### src/rtl/hilo_muldiv_unit.sv
// rtl/hilo_muldiv_unit.sv - HI/LO register pair with iterative multiply/divide engine
module hilo_muldiv_unit #(
  parameter  int WIDTH = 32,
  localparam int CNT_W = $clog2(WIDTH) + 1
) (
  input  logic             clk,
  input  logic             rst,
  input  logic             start,
  input  logic [2:0]       op,
  input  logic [WIDTH-1:0] a,
  input  logic [WIDTH-1:0] b,
  output logic             busy,
  output logic             done,
  output logic             div_by_zero,
  output logic [WIDTH-1:0] hi,
  output logic [WIDTH-1:0] lo
);

  typedef enum logic {IDLE = 1'b0, RUN = 1'b1} state_t;

  state_t             state, state_d;
  logic [CNT_W-1:0]   cnt;
  logic [2*WIDTH-1:0] acc, acc_next, prod;
  logic [WIDTH-1:0]   opnd, a_mag, b_mag, quo, rem;
  logic               is_div, neg_q, neg_r;
  logic               is_muldiv, is_signed, zero_div, last, ge;
  logic [WIDTH:0]     add_sum, trial, diff;

  assign busy      = (state == RUN);
  assign is_muldiv = ~op[2];
  assign is_signed = ~op[0];
  assign zero_div  = op[1] && (b == '0);
  assign last      = (cnt == CNT_W'(WIDTH - 1));
  assign a_mag     = (is_signed && a[WIDTH-1]) ? -a : a;
  assign b_mag     = (is_signed && b[WIDTH-1]) ? -b : b;

  // Multiply: acc = {partial product, remaining multiplier bits}, shifted right.
  // Divide:   acc = {partial remainder, remaining dividend/quotient bits}, shifted left.
  assign add_sum = {1'b0, acc[2*WIDTH-1:WIDTH]} + (acc[0] ? {1'b0, opnd} : '0);
  assign trial   = {acc[2*WIDTH-1:WIDTH], acc[WIDTH-1]};
  assign ge      = (trial >= {1'b0, opnd});
  assign diff    = trial - {1'b0, opnd};

  always_comb begin
    acc_next = '0;
    if (is_div)
      acc_next = ge ? {diff[WIDTH-1:0], acc[WIDTH-2:0], 1'b1} : {acc[2*WIDTH-2:0], 1'b0};
    else
      acc_next = {add_sum, acc[WIDTH-1:1]};
  end

  assign prod = neg_q ? -acc_next : acc_next;
  assign quo  = neg_q ? -acc_next[WIDTH-1:0] : acc_next[WIDTH-1:0];
  assign rem  = neg_r ? -acc_next[2*WIDTH-1:WIDTH] : acc_next[2*WIDTH-1:WIDTH];

  always_comb begin
    state_d = state;
    case (state)
      IDLE: if (start && is_muldiv && !zero_div) state_d = RUN;
      RUN:  if (last) state_d = IDLE;
      default: state_d = IDLE;
    endcase
  end

  always_ff @(posedge clk) begin
    if (rst) begin
      state       <= IDLE;
      cnt         <= '0;
      acc         <= '0;
      opnd        <= '0;
      is_div      <= 1'b0;
      neg_q       <= 1'b0;
      neg_r       <= 1'b0;
      hi          <= '0;
      lo          <= '0;
      done        <= 1'b0;
      div_by_zero <= 1'b0;
    end else begin
      state       <= state_d;
      done        <= 1'b0;
      div_by_zero <= 1'b0;
      if (state == IDLE) begin
        if (start) begin
          if (op == 3'd4) begin
            hi <= a;
          end else if (op == 3'd5) begin
            lo <= a;
          end else if (is_muldiv) begin
            if (zero_div) begin
              done        <= 1'b1;
              div_by_zero <= 1'b1;
            end else begin
              cnt    <= '0;
              is_div <= op[1];
              neg_q  <= is_signed && (a[WIDTH-1] ^ b[WIDTH-1]);
              neg_r  <= is_signed && op[1] && a[WIDTH-1];
              acc    <= op[1] ? {{WIDTH{1'b0}}, a_mag} : {{WIDTH{1'b0}}, b_mag};
              opnd   <= op[1] ? b_mag : a_mag;
            end
          end
        end
      end else begin
        acc <= acc_next;
        cnt <= cnt + 1'b1;
        if (last) begin
          done <= 1'b1;
          if (is_div) begin
            hi <= rem;
            lo <= quo;
          end else begin
            hi <= prod[2*WIDTH-1:WIDTH];
            lo <= prod[WIDTH-1:0];
          end
        end
      end
    end
  end

endmodule

### config.mk
export PLATFORM = asap7
export DESIGN_NAME = hilo_muldiv_unit
export DESIGN_NICKNAME = d
export VERILOG_FILES = /design/src/rtl/hilo_muldiv_unit.sv
export SDC_FILE = /design/constraint.sdc
export NUM_CORES = 1
export LEC_CHECK = 0
export BUFFER_PORTS_ARGS = -buffer_cell BUFx4_ASAP7_75t_R
export CAP_MARGIN = 5
export CORE_MARGIN = 1
export CORE_UTILIZATION = 55
export CORNER = WC
export CTS_BUF_LIST = BUFx4_ASAP7_75t_R
export DETAILED_ROUTE_END_ITERATION = 12
export GPL_TIMING_DRIVEN = 1
export PLACE_DENSITY_LB_ADDON = 0.08
export SETUP_SLACK_MARGIN = 50.0
export SLEW_MARGIN = 5
export SYNTH_ARGS = -nofsm -noshare
export SYNTH_HDL_FRONTEND = slang
export SYNTH_SLANG_ARGS = --single-unit
### constraint.sdc
# times in ps, capacitances in fF
create_clock -name clk -period 1110 [get_ports clk]
set_clock_uncertainty 20 [all_clocks]
set_input_delay 55.5 -clock clk [delete_from_list [all_inputs] [get_ports clk]]
set_output_delay 55.5 -clock clk [all_outputs]
set_load 1 [all_outputs]
### asap7_excerpts/config.mk
# Excerpt of asap7/config.mk
# The design's config.mk overrides what is set with ?=.
export DONT_USE_CELLS          = *x1p*_ASAP7* *xp*_ASAP7*
export DONT_USE_CELLS          += SDF* ICG*
export MIN_ROUTING_LAYER       ?= M2
export MIN_CLK_ROUTING_LAYER   ?= M4
export MAX_ROUTING_LAYER       ?= M7
### asap7_excerpts/tech.lef
# Excerpt of asap7/lef/asap7_tech_1x_201209.lef
LAYER M1
  TYPE ROUTING ;
  DIRECTION VERTICAL ;
  PITCH 0.036 ;
  WIDTH 0.018 ;
END M1
LAYER M2
  TYPE ROUTING ;
  DIRECTION HORIZONTAL ;
  WIDTH 0.018 ;
  PITCH 0.045 0.036 ;
END M2
LAYER M3
  TYPE ROUTING ;
  DIRECTION VERTICAL ;
  PITCH 0.036 ;
  WIDTH 0.018 ;
END M3
LAYER M4
  TYPE ROUTING ;
  DIRECTION HORIZONTAL ;
  PITCH 0.048 ;
  WIDTH 0.024 ;
END M4
LAYER M5
  TYPE ROUTING ;
  DIRECTION VERTICAL ;
  PITCH 0.048 ;
  WIDTH 0.024 ;
END M5
LAYER M6
  TYPE ROUTING ;
  DIRECTION HORIZONTAL ;
  PITCH 0.064 ;
  WIDTH 0.032 ;
END M6
LAYER M7
  TYPE ROUTING ;
  DIRECTION VERTICAL ;
  PITCH 0.064 ;
  WIDTH 0.032 ;
  TYPE ROUTING ;
  DIRECTION VERTICAL ;
END M7
# Excerpt of asap7/lef/asap7sc7p5t_28_R_1x_220121a.lef
SITE asap7sc7p5t
  CLASS CORE ;
  SIZE 0.054 BY 0.270 ;
END asap7sc7p5t
### asap7_excerpts/setRC.tcl
# Excerpt of asap7/setRC.tcl
# kohm/um and fF/um, for estimates until the routed wires are extracted.
set_layer_rc -layer M2 -resistance 4.62311E-02 -capacitance 1.84542E-01
set_layer_rc -layer M3 -resistance 3.63251E-02 -capacitance 1.53955E-01
set_layer_rc -layer M4 -resistance 2.03083E-02 -capacitance 1.89434E-01
set_layer_rc -layer M5 -resistance 1.93005E-02 -capacitance 1.71593E-01
set_layer_rc -layer M6 -resistance 1.18619E-02 -capacitance 1.76146E-01
set_layer_rc -layer M7 -resistance 1.25311E-02 -capacitance 1.47030E-01
set_wire_rc -signal -resistance 3.23151E-02 -capacitance 1.73323E-01
set_wire_rc -clock -resistance 5.13971E-02 -capacitance 1.44549E-01
### asap7_excerpts/cells.lib
/* An excerpt, not the whole library; the values are those that the flow read. It holds, for a
   selection of cell families, the type with the most total area after synthesis of the first run.
   Some cells of the worst setup path after layout of the first run are included. Delay tables are
   given for some arcs of that path. Where several tables fit an arc's edges, the slowest sets its
   delay; tables that set no delay on this path are left out. Units and nominal conditions, the same
   in each file, are given once. Other cells, attributes and tables are omitted. */
/* asap7/lib/NLDM/asap7sc7p5t_AO_RVT_SS_nldm_211120.lib.gz */
library (asap7sc7p5t_AO_RVT_SS_nldm_211120) {
  delay_model : table_lookup;
  capacitive_load_unit (1,ff);
  leakage_power_unit : "1pW";
  time_unit : "1ps";
  voltage_unit : "1V";
  input_threshold_pct_fall : 50;
  input_threshold_pct_rise : 50;
  nom_temperature : 100;
  nom_voltage : 0.63;
  output_threshold_pct_fall : 50;
  output_threshold_pct_rise : 50;
  slew_lower_threshold_pct_fall : 10;
  slew_lower_threshold_pct_rise : 10;
  slew_upper_threshold_pct_fall : 90;
  slew_upper_threshold_pct_rise : 90;
  operating_conditions (PVT_0P63V_100C) {
    process : 1;
    temperature : 100;
    voltage : 0.63;
  }
  lu_table_template (delay_template_7x7_x1) {
    variable_1 : input_net_transition;
    variable_2 : total_output_net_capacitance;
  }
  cell (AO21x1_ASAP7_75t_R) {
    area : 0.08748;
    leakage_power () {
      value : 1595.57;
    }
    pin (Y) {
      direction : output;
      function : "(A1 * A2) + (B)";
    }
    pin (A1) {
      direction : input;
      capacitance : 0.514506;
      rise_capacitance : 0.514506;
      fall_capacitance : 0.50706;
    }
    pin (A2) {
      direction : input;
      capacitance : 0.528252;
      rise_capacitance : 0.528014;
      fall_capacitance : 0.528252;
    }
    pin (B) {
      direction : input;
      capacitance : 0.529141;
      rise_capacitance : 0.525341;
      fall_capacitance : 0.529141;
    }
  }
  cell (AOI22x1_ASAP7_75t_R) {
    area : 0.1458;
    pin (Y) {
      direction : output;
      function : "(!A1 * !B1) + (!A1 * !B2) + (!A2 * !B1) + (!A2 * !B2)";
      timing () {
        related_pin : "B2";
        timing_sense : negative_unate;
        timing_type : combinational;
        when : "(!A1 * A2 * B1)";
        cell_rise (delay_template_7x7_x1) {
          index_1 ("5, 10, 20, 40, 80, 160, 320");
          index_2 ("0.72, 1.44, 2.88, 5.76, 11.52, 23.04, 46.08");
          values ( \
            "17.6919, 22.3702, 31.597, 49.8958, 86.3605, 159.206, 304.801", \
            "19.0044, 23.7529, 33.0249, 51.3714, 87.8732, 160.744, 306.332", \
            "21.4683, 26.244, 35.5771, 53.9662, 90.4923, 163.414, 309.022", \
            "25.736, 31.018, 40.4859, 58.9879, 95.6046, 168.523, 314.171", \
            "31.3758, 37.7522, 49.1499, 69.1071, 105.761, 178.872, 324.092", \
            "38.6992, 47.012, 61.0958, 85.153, 125.862, 199.018, 344.567", \
            "48.3519, 58.9543, 77.3348, 107.864, 156.89, 239.218, 385.791" \
          );
        }
      }
    }
    pin (A1) {
      direction : input;
      capacitance : 0.987656;
      rise_capacitance : 0.987656;
      fall_capacitance : 0.974567;
    }
    pin (A2) {
      direction : input;
      capacitance : 1.12209;
      rise_capacitance : 1.12209;
      fall_capacitance : 1.12164;
    }
    pin (B1) {
      direction : input;
      capacitance : 0.901128;
      rise_capacitance : 0.901128;
      fall_capacitance : 0.89825;
    }
    pin (B2) {
      direction : input;
      capacitance : 1.03835;
      rise_capacitance : 1.02874;
      fall_capacitance : 1.03835;
    }
  }
}
/* asap7/lib/NLDM/asap7sc7p5t_INVBUF_RVT_SS_nldm_220122.lib.gz */
library (asap7sc7p5t_INVBUF_RVT_SS_nldm_211120) {
  lu_table_template (delay_template_7x7_x1) {
    variable_1 : input_net_transition;
    variable_2 : total_output_net_capacitance;
  }
  cell (BUFx2_ASAP7_75t_R) {
    area : 0.0729;
    leakage_power () {
      value : 1885.9;
    }
    pin (Y) {
      direction : output;
      function : "A";
    }
    pin (A) {
      direction : input;
      capacitance : 0.5065;
      rise_capacitance : 0.5065;
      fall_capacitance : 0.506375;
    }
  }
  cell (BUFx3_ASAP7_75t_R) {
    area : 0.08748;
    pin (Y) {
      direction : output;
      function : "A";
      timing () {
        related_pin : "A";
        timing_sense : positive_unate;
        timing_type : combinational;
        cell_rise (delay_template_7x7_x1) {
          index_1 ("5, 10, 20, 40, 80, 160, 320");
          index_2 ("1.44, 2.88, 5.76, 11.52, 23.04, 46.08, 92.16");
          values ( \
            "21.6123, 25.3873, 32.0785, 44.7256, 69.5331, 118.873, 217.384", \
            "23.3848, 27.1437, 33.8478, 46.5008, 71.3093, 120.657, 219.173", \
            "27.1431, 30.8771, 37.5719, 50.2205, 75.0318, 124.384, 222.905", \
            "33.8486, 37.6256, 44.2903, 56.9299, 81.7746, 131.14, 229.669", \
            "43.5504, 47.4832, 54.324, 67.0602, 91.8163, 141.166, 239.709", \
            "57.0291, 61.3566, 68.4197, 81.1013, 105.991, 155.123, 253.688", \
            "75.1665, 80.082, 87.7301, 100.672, 125.284, 174.562, 273.628" \
          );
        }
      }
    }
    pin (A) {
      direction : input;
      capacitance : 0.587707;
      rise_capacitance : 0.587656;
      fall_capacitance : 0.587707;
    }
  }
}
/* asap7/lib/NLDM/asap7sc7p5t_SEQ_RVT_SS_nldm_220123.lib */
library (asap7sc7p5t_SEQ_RVT_SS_nldm_220123) {
  cell (DFFHQNx1_ASAP7_75t_R) {
    area : 0.2916;
    leakage_power () {
      value : 3148.24;
    }
    pin (QN) {
      direction : output;
      function : "IQN";
    }
    pin (CLK) {
      direction : input;
      capacitance : 0.446638;
      rise_capacitance : 0.446567;
      fall_capacitance : 0.446638;
    }
    pin (D) {
      direction : input;
      capacitance : 0.524726;
      rise_capacitance : 0.524726;
      fall_capacitance : 0.518657;
    }
    ff (IQN,IQNN) {
      clocked_on : "CLK";
      next_state : "!D";
    }
  }
}
/* asap7/lib/NLDM/asap7sc7p5t_SIMPLE_RVT_SS_nldm_211120.lib.gz */
library (asap7sc7p5t_SIMPLE_RVT_SS_nldm_211120) {
  lu_table_template (delay_template_7x7_x1) {
    variable_1 : input_net_transition;
    variable_2 : total_output_net_capacitance;
  }
  cell (AND2x2_ASAP7_75t_R) {
    area : 0.08748;
    leakage_power () {
      value : 2258.46;
    }
    pin (Y) {
      direction : output;
      function : "(A * B)";
    }
    pin (A) {
      direction : input;
      capacitance : 0.447496;
      rise_capacitance : 0.447496;
      fall_capacitance : 0.437154;
    }
    pin (B) {
      direction : input;
      capacitance : 0.490388;
      rise_capacitance : 0.489888;
      fall_capacitance : 0.490388;
    }
  }
  cell (AND4x1_ASAP7_75t_R) {
    area : 0.10206;
    pin (Y) {
      direction : output;
      function : "(A * B * C * D)";
      timing () {
        related_pin : "A";
        timing_sense : positive_unate;
        timing_type : combinational;
        cell_rise (delay_template_7x7_x1) {
          index_1 ("5, 10, 20, 40, 80, 160, 320");
          index_2 ("0.72, 1.44, 2.88, 5.76, 11.52, 23.04, 46.08");
          values ( \
            "39.1827, 45.6972, 56.7521, 76.3019, 113.617, 187.394, 334.621", \
            "40.2212, 46.7125, 57.6849, 77.281, 114.573, 188.429, 335.688", \
            "42.5681, 49.0651, 60.0527, 79.6205, 116.932, 190.724, 337.971", \
            "48.3751, 54.798, 65.6762, 85.3369, 122.654, 196.459, 343.713", \
            "58.105, 64.7437, 75.8849, 95.6346, 132.991, 206.779, 354.038", \
            "72.2912, 79.0489, 90.3428, 110.187, 148.354, 222.129, 369.276", \
            "93.3918, 100.515, 112.185, 132.275, 170.08, 244.746, 392.449" \
          );
        }
      }
    }
    pin (A) {
      direction : input;
      capacitance : 0.553061;
      rise_capacitance : 0.552403;
      fall_capacitance : 0.553061;
    }
    pin (B) {
      direction : input;
      capacitance : 0.510941;
      rise_capacitance : 0.510941;
      fall_capacitance : 0.502132;
    }
    pin (C) {
      direction : input;
      capacitance : 0.507309;
      rise_capacitance : 0.507309;
      fall_capacitance : 0.496968;
    }
    pin (D) {
      direction : input;
      capacitance : 0.526481;
      rise_capacitance : 0.526481;
      fall_capacitance : 0.514802;
    }
  }
  cell (XNOR2x2_ASAP7_75t_R) {
    area : 0.16038;
    leakage_power () {
      value : 3279.96;
    }
    pin (Y) {
      direction : output;
      function : "(A * B) + (!A * !B)";
    }
    pin (A) {
      direction : input;
      capacitance : 0.902191;
      rise_capacitance : 0.901377;
      fall_capacitance : 0.902191;
    }
    pin (B) {
      direction : input;
      capacitance : 0.858791;
      rise_capacitance : 0.858791;
      fall_capacitance : 0.773648;
    }
  }
}
Cells and area after synthesis of the first run, for the excerpt's cell types --
Instances and area:
- DFFHQNx1 | count 172, area of all instances 50.155 sq um
- XNOR2x2 | count 175, area of all instances 28.066 sq um
- AND2x2 | count 250, area of all instances 21.870 sq um
- AO21x1 | count 203, area of all instances 17.758 sq um
- BUFx2 | count 220, area of all instances 16.038 sq um
- AND4x1 | count 58, area of all instances 5.919 sq um
- AOI22x1 | count 7, area of all instances 1.021 sq um
- BUFx3 | count 3, area of all instances 0.262 sq um
- other types (34) | count 1428, area of all instances 154.344 sq um
- all cells | count 2516, area of all instances 295.435 sq um

Worst setup path after layout of the first run, arc by arc --
With extracted wires. A load is pins plus wire; the timer also models wire resistance, so a delay can differ from the table's value at that load.
Launch: path type register to register, clock arrival at the launching flip-flop 123.5 ps
Arcs:
- DFFHQNx1 | arc CLK->QN, edges rise->rise, wire delay to the input 0.0 ps, input slew 51.0 ps, output load 6.55 fF, cell delay 129.5 ps, arrival at the output 253.0 ps
- XNOR2x2 | arc B->Y, edges rise->fall, wire delay to the input 2.6 ps, input slew 111.6 ps, output load 1.27 fF, cell delay 73.0 ps, arrival at the output 328.6 ps
- AND2x2 | arc B->Y, edges fall->fall, wire delay to the input 0.1 ps, input slew 19.3 ps, output load 1.00 fF, cell delay 32.0 ps, arrival at the output 360.7 ps
- AO32x1 | arc A2->Y, edges fall->fall, wire delay to the input 0.1 ps, input slew 13.2 ps, output load 1.73 fF, cell delay 50.9 ps, arrival at the output 411.7 ps
- AO211x2 | arc B->Y, edges fall->fall, wire delay to the input 0.2 ps, input slew 28.9 ps, output load 3.30 fF, cell delay 47.6 ps, arrival at the output 459.5 ps
- AOI22x1 | arc B2->Y, edges fall->rise, wire delay to the input 0.9 ps, input slew 28.2 ps, output load 5.58 fF, cell delay 54.5 ps, arrival at the output 514.9 ps
- BUFx3 | arc A->Y, edges rise->rise, wire delay to the input 0.3 ps, input slew 95.5 ps, output load 7.30 fF, cell delay 59.5 ps, arrival at the output 574.7 ps
- AO31x2 | arc A3->Y, edges rise->rise, wire delay to the input 2.1 ps, input slew 44.7 ps, output load 6.80 fF, cell delay 56.2 ps, arrival at the output 633.0 ps
- AND4x1 | arc A->Y, edges rise->rise, wire delay to the input 2.9 ps, input slew 65.2 ps, output load 4.20 fF, cell delay 80.7 ps, arrival at the output 716.7 ps
- AND4x1 | arc A->Y, edges rise->rise, wire delay to the input 0.9 ps, input slew 73.6 ps, output load 2.12 fF, cell delay 68.2 ps, arrival at the output 785.8 ps
- AND2x2 | arc B->Y, edges rise->rise, wire delay to the input 0.5 ps, input slew 44.0 ps, output load 9.47 fF, cell delay 67.0 ps, arrival at the output 853.4 ps
- AND4x1 | arc A->Y, edges rise->rise, wire delay to the input 2.0 ps, input slew 78.0 ps, output load 0.71 fF, cell delay 57.5 ps, arrival at the output 912.8 ps
- OA21x2 | arc A2->Y, edges rise->rise, wire delay to the input 0.1 ps, input slew 23.8 ps, output load 1.94 fF, cell delay 37.6 ps, arrival at the output 950.5 ps
- OR2x2 | arc B->Y, edges rise->rise, wire delay to the input 0.1 ps, input slew 27.7 ps, output load 2.79 fF, cell delay 38.3 ps, arrival at the output 988.9 ps
- XNOR2x2 | arc B->Y, edges rise->fall, wire delay to the input 0.6 ps, input slew 27.1 ps, output load 1.86 fF, cell delay 59.4 ps, arrival at the output 1048.9 ps
- OA211x2 | arc A2->Y, edges fall->fall, wire delay to the input 0.4 ps, input slew 22.1 ps, output load 0.95 fF, cell delay 50.9 ps, arrival at the output 1100.2 ps
- AOI211x1 | arc B->Y, edges fall->rise, wire delay to the input 0.1 ps, input slew 24.4 ps, output load 0.70 fF, cell delay 23.4 ps, arrival at the output 1123.8 ps
At the end point: arrival time 1123.8 ps, data required time 1184.3 ps, path slack 60.4 ps

==> run summary, run 1 <==
The flow ran to the end, and the final reports show no timing, DRC or antenna violations. The nature of the critical path endpoint is a flop. The detailed router placed 25600 vias in this run.

Via count of the first global-routing pass: 21900. In this design, the stage delay of the slowest critical-path cell is 129 ps. Path type of the worst min-delay path: input port to flop.

The tools report the effective utilization at floorplan as 55.7%. The tools report the initial DRC count as 531. In this run the vertical extent of the chip is 25.2 um. The congestion estimate from routability-driven global placement came to 0.628. The final layout contains 2719 nets. The logs give 17 for the number of buffers added by the clock tree synthesis step and 172 for the sink count of the clock tree. After detailed routing, the M3 layer carries 4.29 mm of wire. For the worst-skew pair, the clock arrives at the later sink with an insertion delay of 125 ps. When the netlist entered floorplanning its net count stood at 2588.

In the synthesized netlist, the cells that appear most often are AND2x2_ASAP7_75t_R (250), BUFx2_ASAP7_75t_R (220), AO21x1_ASAP7_75t_R (203). For the worst flop-to-flop path, the logic depth is 16. The critical path goes through XNOR2x2 -> AND2x2 -> AO32x1 -> AO211x2 -> AOI22x1 -> BUFx3 -> AO31x2 -> AND4x1 -> AND4x1 -> AND2x2 -> AND4x1 -> OA21x2 -> OR2x2 -> XNOR2x2 -> OA211x2 -> AOI211x1.

The global-route wire length before repair is 12.8 mm. For this design the static power due to leakage is 4460 nW. The post-route fraction of the period consumed by the critical path is 94.6%. Global routing used 16.0% of the available tracks across all layers.

After synthesis, the largest area contributor takes up 17.0% of total cell area. The average instance area after synthesis is 0.117 um^2. Kind of cell adding the most delay to the critical path: simple AND/OR/NAND/NOR gates. Once layout is complete, the utilization of the core stands at 60.0%. Counting distinct cell types in the post-synthesis netlist gives 42. For this run, the detailed router's first-pass iteration total came to 4. The share of flip-flops with an asynchronous set or reset is 0%, and the max-slew violation total from the final report is 0.

The share of post-route cells with drive strength above 1 was 49.7%. The launching element of the worst setup path was acc[37]. The critical setup path kind was flop to flop. In this run the most critical hold path is launched from a[4].

TritonCTS built the clock tree. The final count of negative-setup-slack endpoints is 0, and the maximum clock frequency is 0.953 GHz. The logs give 2 for the maximum clock insertion buffer count and 6.97 mm for the detailed placer's ending HPWL. Setup repair after global routing could not meet its margin everywhere. By instance count, the leading cell after synthesis is AND2x2_ASAP7_75t_R.

The tightest hold path in the finished design has a slack of 8.35 ps. The cell that appears most often on the critical path is AND4x1_ASAP7_75t_R. The number of buffers and inverters on the critical path was 1. The largest area contributor in the synthesized netlist was DFFHQNx1_ASAP7_75t_R.

In this run the number of H-tree levels came out at 4. The clock period minus worst slack works out to 1050 ps. The run gives 17.0% as the fraction of the yosys area taken by sequential cells. Among all flip-flop cells after synthesis, the most frequent one is DFFHQNx1_ASAP7_75t_R.

The count of port buffers added during placement is 136. Startpoint type of the worst setup path: a flop. The final number of hold-violating endpoints was 0; the ratio of routed vias to standard cells was 9.04.

Wires add up to 8.78 mm. In the final timing run, aggregate negative setup slack is 0 ps. The initialized floorplan defines 85 standard-cell rows.

The area inside the core boundary was 530 um^2. The width of the die works out to 25.2 um. Launch point of the worst reg-to-reg path: acc[37]. Among all stages on the critical path, the largest delay is contributed by DFFHQNx1_ASAP7_75t_R. In this run the critical register-to-register path is captured at hi[12]. Entering global routing, the biggest net connects 69 pins. The power per standard cell area was 1530 mW/mm^2. The floorplan step defined a die boundary enclosing 634 um^2. Setup slack on the worst reg-to-reg path comes out at 60 ps. Total global routing overflow: 0. The worst pin sits at a relative slew slack of 9.74%. After detailed placement, the design holds a cell count of 2729. The number of cells in the finished layout apart from fillers came out at 2829. The count of antenna diodes in the layout came out at 0. In this run the worst path has a maximum fanout of 12. The share of the synthesized netlist area taken by xor and xnor gates is 12.4%.

The share of synthesized cell area in and, or, nand and nor gates works out to 27.6%. Master cell of the clock root buffer: BUFx4_ASAP7_75t_R. By area the synthesized netlist is led by DFFHQNx1_ASAP7_75t_R (17%), XNOR2x2_ASAP7_75t_R (9.5%), AND2x2_ASAP7_75t_R (7.4%). The Yosys warning count came out at 1. In the synthesized netlist, the number of instances is 2516. The required time of the critical path is 1184 ps, and the number of synthesized register bits is 172. At the worst endpoint, the arrival time is 1124 ps. The peak supply drop came out at 0.687 mV. The worst hold path terminates at opnd[4].

The measured slew at the worst slew-check pin is 289 ps. Of the total synthesized cell area, the portion taken by full adders, half adders and majority gates is 1.16%. The synthesized netlist occupies a cell area of 295 um^2. The main combinational cell family by area after synthesis was compound AO/OA/AOI/OAI gates. Max-cap violations in this run came to 0.

The tools report the DRC violation count after routing as 0. The final antenna-violating net count is 0. The synthesized netlist devotes 34.0% of its cell area to compound gates. The average routed wire per standard cell works out to 3.10 um.

The final-layout fill cell count is 2929, and the total power is 0.000488 W. The layout overhead on the synthesized area came out at 7.73%. In the detailed route, the total length drawn on M4 is 1.09 mm. In this run the count of I/O pins placed on the die edge is 137.

Clock-pin slew was measured on the worst setup and hold paths at 51 ps. For this block, wires on M2 add up to 3.17 mm. The worst hold path stage count was 4.
==> worst min-delay path: stages <==
cell	delay, ps
BUFx4_ASAP7_75t_R	30
XNOR2x2_ASAP7_75t_R	38
OA211x2_ASAP7_75t_R	39
AOI211x1_ASAP7_75t_R	14
==> cells in the final DEF, fill, tap and decap left out, drive strengths merged, types with 57 or more instances in the layout <==
cell	instances
AND3	90
DFFHQN	172
OA21	151
OR3	82
NOR2	121
NAND2	123
BUF	352
OR2	84
INV	168
XNOR2	175
AO21	203
AND4	58
AOI211	57
OA211	117
AND2	250
==> metal layers <==
layer	GRT usage, %	vias to the layer above	share of wire (%)
M1	-	9267	-
M2	36.6	14100	36
M3	32.7	1931	49
M4	5.44	238	12
M5	2.96	8	2.6
M6	0	2	0.068
M7	0.0351	-	0.011
==> metrics by stage <==
| stage | area [um^2] | setup WS, ps |
|---|---|---|
| floorplan | 297 | 49.3 |
| global placement | 309 | 48.1 |
| detailed placement | 309 | 36.7 |
| CTS | 315 | 56.0 |
| global route | 318 | 47.9 |
| finish | 318 | 60.4 |
==> cell type report <==
cell class / count / area [um^2] / share of cell area (%)
timing repair buffer: 335 / 29.7 / 9.32
inverter: 157 / 6.95 / 2.19
tap: 170 / 4.96 / 1.56
clock inverter: 14 / 2.01 / 0.632
clock buffer: 17 / 1.74 / 0.545
multi-input combinational: 1964 / 223 / 69.9
sequential: 172 / 50.3 / 15.8
==> worst max path at each step <==
stage                          to  slack (ps)  cells past startpoint
after floorplan            hi[27]          49                     23
after global placement    opnd[5]          48                     15
after detailed placement  opnd[5]          37                     15
after CTS                  hi[31]          56                     16
after global routing       hi[24]          48                     18
final                      hi[12]          60                     16
==> registers in the layout, indices dropped and copies added (netlist names) <==
register	cells
is_div	1
div_by_zero	1
lo	32
busy	1
neg_r	1
cnt	6
neg_q	1
done	1
hi	32
opnd	32
acc	64
==> power breakdown <==
group          internal [W]  switching, W
Combinational      0.000115      0.000122
Sequential         0.000153    0.00000646
Clock             0.0000280     0.0000597
==> logic make-up (layout without fill, tap and decap cells) <==
logic type / Yosys count / count (layout)
AND/OR/NAND/NOR: 887 / 887
flip-flops: 172 / 172
AO/OA/AOI/OAI: 823 / 823
buffers and inverters: 380 / 523
XOR/XNOR: 229 / 229
adder cells (fa/ha/maj): 25 / 25
==> what timing repair did <==
action | 4_1_cts | 5_1_grt
hold buffers | 35 | 10
resized for setup | 0 | 19
endpoints found under the setup margin | 0 | 19
setup buffers | 0 | 24
hold endpoints to repair | 49 | 10
No activity file was read; power rests on OpenSTA's default activity.
==> inputs of run 2 (changes only) <==
- CORE_UTILIZATION: 55 -> 26
==> run 2 against run 1 <==
Effect of this change: flip-flop and latch count unchanged; critical endpoint is now hi[31]; fmax increased by 0.19%; via count decreased by 0.43%; sequential power about the same; setup slack improved by 2.0 ps; largest power group unchanged; clock power increased by 4.2%; critical path depth increased by 2; final cell count increased by 6.5%.
==> run summary, run 2 (synthesized netlist as in run 1, its figures left out) <==
The total power is 0.000502 W (+3.0%), and the count of port buffers added during placement is 136 (unchanged). Maximum fanout encountered on the critical timing path: 25 (+13). For the final antenna-violating net count, the log shows 0 (unchanged). Setup repair after global routing could not meet its margin everywhere. Most common cell after layout, fill and taps aside: AND2x2_ASAP7_75t_R. TritonCTS built the clock tree. The post-route fraction of the period consumed by the critical path came out at 94.4% (-0.18 points).

The tools report the final layout net count as 2762 (+1.6%). Walking the worst path, the cells encountered are BUFx4f -> BUFx6f -> NOR2x1 -> XNOR2x2 -> AO32x2 -> AND5x1 -> AND3x1 -> BUFx2 -> NOR3x1 -> OA31x2 -> XNOR2x2 -> AOI221x1 -> AND5x1 -> AO21x1 -> AO22x1 -> XNOR2x2 -> OA211x2 -> AOI211x1. The clock transition at the registers of the reported paths is 49 ps (-2 ps), and the detailed placer's ending HPWL is 8.98 mm (+29%). The logs give 0 (unchanged) for the count of antenna diodes in the layout and 18.2% (+0.2 points) for the clock share of power. The sink count of the clock tree is 172 (unchanged), and the layout overhead on the synthesized area is 10.3%.

The library cells used most frequently in the layout, excluding fill and tap cells, are AND2x2_ASAP7_75t_R (248), BUFx2_ASAP7_75t_R (216), AO21x1_ASAP7_75t_R (201). The average routed wire per standard cell was 3.73 um (+20%). The path class of the tightest hold or removal check is input port to flop. The worst setup path is of the flop to flop kind. The tools report the part of the total power dissipated in sequential elements as 31.8% (-0.9 points).

The placer congestion estimate was 0.594 (-5.3%); the global-route wire length before repair was 15.5 mm (+22%). The master cell of the clock root buffer was BUFx4_ASAP7_75t_R. The run gives 476 (-10%) as the initial DRC count. The portion of total power attributed to combinational logic is 50.0% (+0.7 points), and the maximum clock frequency is 0.955 GHz (+0.19%). The reported leakage power is 4500 nW (+1.1%), and the flip-flop count of the largest register, all copies and words added is 64 (unchanged).

The max-slew violation total from the final report is 0 (unchanged), and the measured slew at the worst slew-check pin is 290 ps (+1.65 ps). The required time of the critical path is 1196 ps (+12 ps), and the clock period minus worst slack is 1048 ps (-2.02 ps). The cell family contributing the most delay on the critical path is compound AO/OA/AOI/OAI gates. The DRC violation count after routing is 0 (unchanged). The share of post-route cells with drive strength above 1 is 50.5% (+0.78 points). The number of buffers added by the clock tree synthesis step was 17 (unchanged); the vertical extent of the die was 35.7 um (+42%). The flow ran to the end, and the final reports show no timing, DRC or antenna violations. The maximum number of pins on one net before global-route repair is 62 (-10%), and the count of boundary I/O pins is 137 (unchanged). For the internal power summed over all cells, the log shows 0.000299 W (+1.2%). The effective utilization at floorplan is 26.2% (-29 points). The peak supply drop was 0.569 mV (-17%).

The maximum clock insertion buffer count is 2 (unchanged). The logs give 124 (+46%) for the floorplan row count and 4 (unchanged) for the number of levels in the clock H-tree. In this design, the critical path's most frequently occurring cell is XNOR2x2_ASAP7_75t_R. Ranked by flip-flop count, first place goes to acc.

Nature of the critical path endpoint: a flop. The width of the die was 35.7 um (+42%). For the net switching power, the log shows 0.000199 W (+5.7%). The switching portion of total power came out at 39.5% (+1.0 points).

The worst setup path is launched from a flop. The max-capacitance violation count came out at 0 (unchanged). The delay of the slowest critical-path stage works out to 123 ps (-6 ps). The die area is 0.00128 mm^2 (+100%), and the area inside the core boundary is 0.00113 mm^2 (+110%). The logs give 137 ps (+12 ps) for the worst-skew pair later-pin latency and 0 (unchanged) for the final count of negative-setup-slack endpoints. The power per standard cell area is 1540 mW/mm^2 (+0.57%).

Number of detailed-route iterations in the first pass: 4 (unchanged). The via count of the first global-routing pass is 22100 (+0.66%). The logs give 0 ps (unchanged) for the sum of negative setup slack and 0 (unchanged) for the total global routing overflow.

The via total after detailed routing was 25500 (-0.43%); the combined global-route utilization of all metal layers was 10.3% (-5.7 points). The run gives 9.22% (-0.51 points) as the headroom to the max-slew limit. Number of buffers and inverters on the critical path: 3 (+2).

The total wire length after detailed routing is 11.3 mm (+28%). The register-to-register setup slack came out at 62 ps (+2 ps). The run gives 1134 ps (+10 ps) as the data arrival time of the critical path. For this design, the slowest cell found on the critical path is DFFHQNx3_ASAP7_75t_R.

The run gives 0 (unchanged) as the final number of hold-violating endpoints. The ratio of routed vias to standard cells is 8.45 (-6.5%).
-- run 2: cell types whose count changed in the layout (fill, tap and decap cells not counted), moves of 2 or more --
cell,change
BUFx2_ASAP7_75t_R,+46
INVx3_ASAP7_75t_R,-6
AND3x2_ASAP7_75t_R,-3
AND3x4_ASAP7_75t_R,+3
INVx2_ASAP7_75t_R,+3
INVx5_ASAP7_75t_R,+3
AND2x2_ASAP7_75t_R,-2
AND2x4_ASAP7_75t_R,+2
BUFx3_ASAP7_75t_R,-2
DFFHQNx1_ASAP7_75t_R,+2
DFFHQNx2_ASAP7_75t_R,-2
-- run 2: area by class of cell --
type                       instances  area [um^2]
tap                              311         9.07
fill                            5338          801
sequential                       172         50.3
clock inverter                    14         2.01
timing repair buffer             378         32.6
multi-input combinational       1964          223
inverter                         157         6.97
clock buffer                      18         1.84
-- run 2: tightest hold or removal path, delay by kind of cell --
| kind | cells | cell delay [ps] |
|---|---|---|
| simple gates | 1 | 12 |
| xor+xnor | 1 | 38 |
| buf+inv | 2 | 56 |
| compound gates | 1 | 31 |
-- run 2: metrics by stage --
step           hold slack (ps)  setup slack [ps]  area [um^2]  util (%)  instances
3_5_place_dp              64.6              25.2          315      27.9       2894
2_1_floorplan             46.8              49.3          297         -       2516
6_report                  13.1              62.5          326      28.9       3014
3_3_place_gp              66.4              31.8          315      27.9       2894
5_1_grt                 0.0327              31.0          326      28.9       3014
4_1_cts                  0.774              52.8          323      28.7       2987
-- run 2: worst paths after layout --
check / from / end / depth (start not counted)
max: acc[0] / hi[31] / 18
min: a[9] / acc[9] / 5
min reg2reg: lo[13] / lo[13] / 1
max reg2reg: acc[0] / hi[31] / 18
-- run 2: timing repair --
item	CTS	global route
pin swaps	0	27
hold buffers	61	16
setup endpoints to repair	4	16
endpoints found under the hold margin	86	18
cloned	0	0
setup buffers	0	11
-- run 2: per-layer routing --
layer  vias to the layer above  track usage [%]  part of all wire [%]  wire length [um]
M7                           -                0                     0                 0
M4                         137             2.09                   5.3               599
M2                       14800             23.8                    42              4690
M5                           0             1.24                   1.4               158
M3                        1176             22.5                    52              5810
M1                        9354                -                     -                 -
M6                           0                0                     0                 0
-- run 2: power groups by stage --
stage	Combinational, W	Clock [W]	Sequential [W]
2_1_floorplan	0.000193	0	0.000163
3_3_place_gp	0.000244	0	0.000166
3_5_place_dp	0.000244	0	0.000166
4_1_cts	0.000248	0.0000936	0.000160
5_1_grt	0.000260	0.0000984	0.000160
6_report	0.000251	0.0000915	0.000160
==> inputs of run 3 (changes only) <==
- clock period: 1110 -> 1180 ps (I/O delays scaled with it)
==> run 3 against run 2 <==
Effect of this change: setup slack gained 4.0 ps; hold slack better by 2.7 ps; global-route usage about the same; flip-flop and latch count unchanged; sequential power down 6%; fmax down 5.9%; non-clock buffer count down 40; critical path depth did not move; wire length down 0.23%; first-iteration DRC count increased by 22%; design area down 0.99%; critical path type unchanged; critical endpoint is now hi[29].
==> run summary, run 3 (synthesized netlist as in run 1, its figures left out) <==
The sink count of the clock tree is 172 (unchanged), and the peak supply drop is 0.517 mV (-9.1%). Number of buffers added by the clock tree synthesis step: 17 (unchanged). The final hold slack came out at 15.8 ps (+2.65 ps). The tools report the master cell of the clock root buffer as BUFx4_ASAP7_75t_R. The number of cells on the worst reg-to-reg path is 18 (unchanged). The layout overhead on the synthesized area is 9.19%. Final-layout fill cell count: 5449 (+2.1%). The maximum fanout encountered on the critical timing path was 17 (-32%); the maximum clock insertion buffer count was 2 (unchanged).

The count of port buffers added during placement was 136 (unchanged). For the clock share of power, the log shows 18.8% (+0.6 points). The clock transition at the registers of the reported paths is 50 ps (about the same). Nature of the critical path endpoint: a flop. The total global routing overflow was 0 (unchanged); the post-route fraction of the period consumed by the critical path was 94.4% (about the same). The max-slew violation total from the final report came out at 0 (unchanged).

The maximum number of pins on one net before global-route repair is 63 (+1.6%). The count of antenna diodes in the layout is 0 (unchanged). The worst hold path begins at b[20].

The run gives 0.000279 W (-6.7%) as the internal power summed over all cells. The ratio of routed vias to standard cells is 8.50 (+0.57%). For the post-CTS setup buffer count, the log shows 0 (unchanged).

For the via count of the first global-routing pass, the log shows 22200 (+0.41%). The maximum clock frequency came out at 0.898 GHz (-5.9%). The sum of negative setup slack was 0 ps (unchanged). The worst hold path stage count was 5 (unchanged). The net switching power is 0.000188 W (-5.3%). The effective utilization at floorplan is 26.2% (unchanged), and the final count of negative-setup-slack endpoints is 0 (unchanged). Leaving out fill and tap cells, the most frequent cells in the layout are AND2x2_ASAP7_75t_R (250), AO21x1_ASAP7_75t_R (201), BUFx2_ASAP7_75t_R (183).

The multi-input gate area in the final layout is 222 um^2 (-0.41%), and the register area is 50.3 um^2 (about the same). The reported leakage power is 4430 nW (-1.7%). The register-to-register setup slack was 67 ps (+4 ps).

The flip-flop count of the largest register, all copies and words added came out at 64 (unchanged). Startpoint type of the worst setup path: a flop. The floorplan row count is 124 (unchanged), and the DRC violation count after routing is 0 (unchanged).

The headroom to the max-slew limit was 19.4% (+10 points). The worst-skew pair later-pin latency was 136 ps (about the same); the area inside the core boundary was 0.00113 mm^2 (unchanged). The flow ran to the end, and the final reports show no timing, DRC or antenna violations.

The tools report the combined global-route utilization of all metal layers as 10.3% (-0.035 points). The power per standard cell area is 1460 mW/mm^2 (-5.1%), and the width of the die is 35.7 um (unchanged). The data arrival time of the critical path is 1203 ps (+69 ps). For the global-route wire length before repair, the log shows 15.4 mm (-0.52%). For the number of detailed-route iterations in the first pass, the log shows 4 (unchanged). The clock period minus worst slack is 1113 ps (+66.0 ps). The initial DRC count was 582 (+22%). The critical register-to-register path endpoint was hi[29]. The tools report the final critical-path setup slack as 66.5 ps (+4.05 ps). The logs give 0.594 (about the same) for the placer congestion estimate and 32.0% (+0.2 points) for the part of the total power dissipated in sequential elements. Measured slew at the worst slew-check pin: 258 ps (-32.7 ps). The worst setup path is of the flop to flop kind.

Total wire length after detailed routing: 11.2 mm (-0.23%). The worst hold path belongs to the class input port to flop. The count of boundary I/O pins came out at 137 (unchanged).

The average routed wire per standard cell is 3.78 um (+1.1%), and the portion of total power attributed to combinational logic is 49.1% (-0.9 points). The path with the worst hold slack has its endpoint at acc[20]. The register with the most flip-flops in the final layout is acc. The final layout net count was 2722 (-1.4%).

The worst register-to-register path begins at acc[0]. TritonCTS built the clock tree. The vertical extent of the die came out at 35.7 um (unchanged). The switching portion of total power was 39.9% (+0.34 points); the final antenna-violating net count was 0 (unchanged). The tools report the final number of hold-violating endpoints as 0 (unchanged).

Setup repair after global routing left no endpoint under its margin. The required time of the critical path came out at 1270 ps (+73 ps). The most common cell after layout, fill and taps aside is AND2x2_ASAP7_75t_R. Via total after detailed routing: 25300 (-0.77%). The number of levels in the clock H-tree is 4 (unchanged).

The share of post-route cells with drive strength above 1 came out at 49.2% (-1.2 points). For the die area, the log shows 0.00128 mm^2 (unchanged). For the detailed placer's ending HPWL, the log shows 8.93 mm (-0.57%). The pre-CTS setup slack is 50.4 ps (+25.2 ps). The run gives 0.000472 W (-6.1%) as the total power. The run gives 0 (unchanged) as the max-capacitance violation count.
-- run 3: area by class of cell --
cell class	instances	share of cell area, %
multi-input combinational	1964	68.9
sequential	172	15.6
timing repair buffer	338	9.22
tap	311	2.81
inverter	157	2.16
clock inverter	15	0.827
clock buffer	17	0.538
-- run 3: power by group through the flow --
stage	clock network (W)	logic (W)	registers [W]
after global placement	0	0.000228	0.000157
after detailed placement	0	0.000227	0.000157
final	0.0000889	0.000232	0.000151
after floorplan	0	0.000180	0.000153
after CTS	0.0000904	0.000230	0.000151
after global routing	0.0000947	0.000241	0.000152
-- run 3: how the worst max path moves through the flow --
| stage | endpoint | depth (start not counted) | startpoint |
|---|---|---|---|
| floorplan | hi[30] | 24 | acc[0] |
| global placement | acc[29] | 15 | b[2] |
| detailed placement | acc[29] | 15 | b[0] |
| CTS | hi[31] | 17 | acc[0] |
| global route | hi[29] | 18 | acc[0] |
| finish | hi[29] | 18 | acc[0] |
-- run 3: stage by stage --
step | area, um^2 | cells | utilization, %
finish | 323 | 2974 | 28.6
global route | 323 | 2974 | 28.6
CTS | 321 | 2958 | 28.5
detailed placement | 313 | 2873 | 27.8
global placement | 313 | 2873 | 27.8
floorplan | 296 | 2516 | -
-- run 3: timing repair --
action                    4_1_cts  5_1_grt
resized for setup               0        0
hold endpoints to repair       78       14
hold buffers                   53       14
-- run 3: critical path: stages (launching register included) --
cell	delay [ps]
DFFHQNx3_ASAP7_75t_R	133
BUFx6f_ASAP7_75t_R	51
BUFx2_ASAP7_75t_R	59
NOR2x1_ASAP7_75t_R	35
AND2x2_ASAP7_75t_R	38
AO32x1_ASAP7_75t_R	53
AND5x1_ASAP7_75t_R	67
AND3x1_ASAP7_75t_R	72
OR3x1_ASAP7_75t_R	60
NOR3x1_ASAP7_75t_R	33
AO221x1_ASAP7_75t_R	92
AND5x1_ASAP7_75t_R	65
BUFx2_ASAP7_75t_R	38
AND4x1_ASAP7_75t_R	32
AO21x1_ASAP7_75t_R	31
AO33x2_ASAP7_75t_R	64
XOR2x2_ASAP7_75t_R	56
OA21x2_ASAP7_75t_R	33
OA21x2_ASAP7_75t_R	32
-- run 3: metal layers --
metal | part of all wire (%) | global-route usage, % | vias up | wire [um]
M6 | 0 | 0 | 0 | 0
M2 | 42 | 23.9 | 14700 | 4670
M4 | 5.6 | 2.02 | 150 | 627
M7 | 0 | 0 | - | 0
M1 | - | - | 9274 | -
M5 | 1.9 | 1.55 | 0 | 218
M3 | 51 | 22.1 | 1181 | 5710
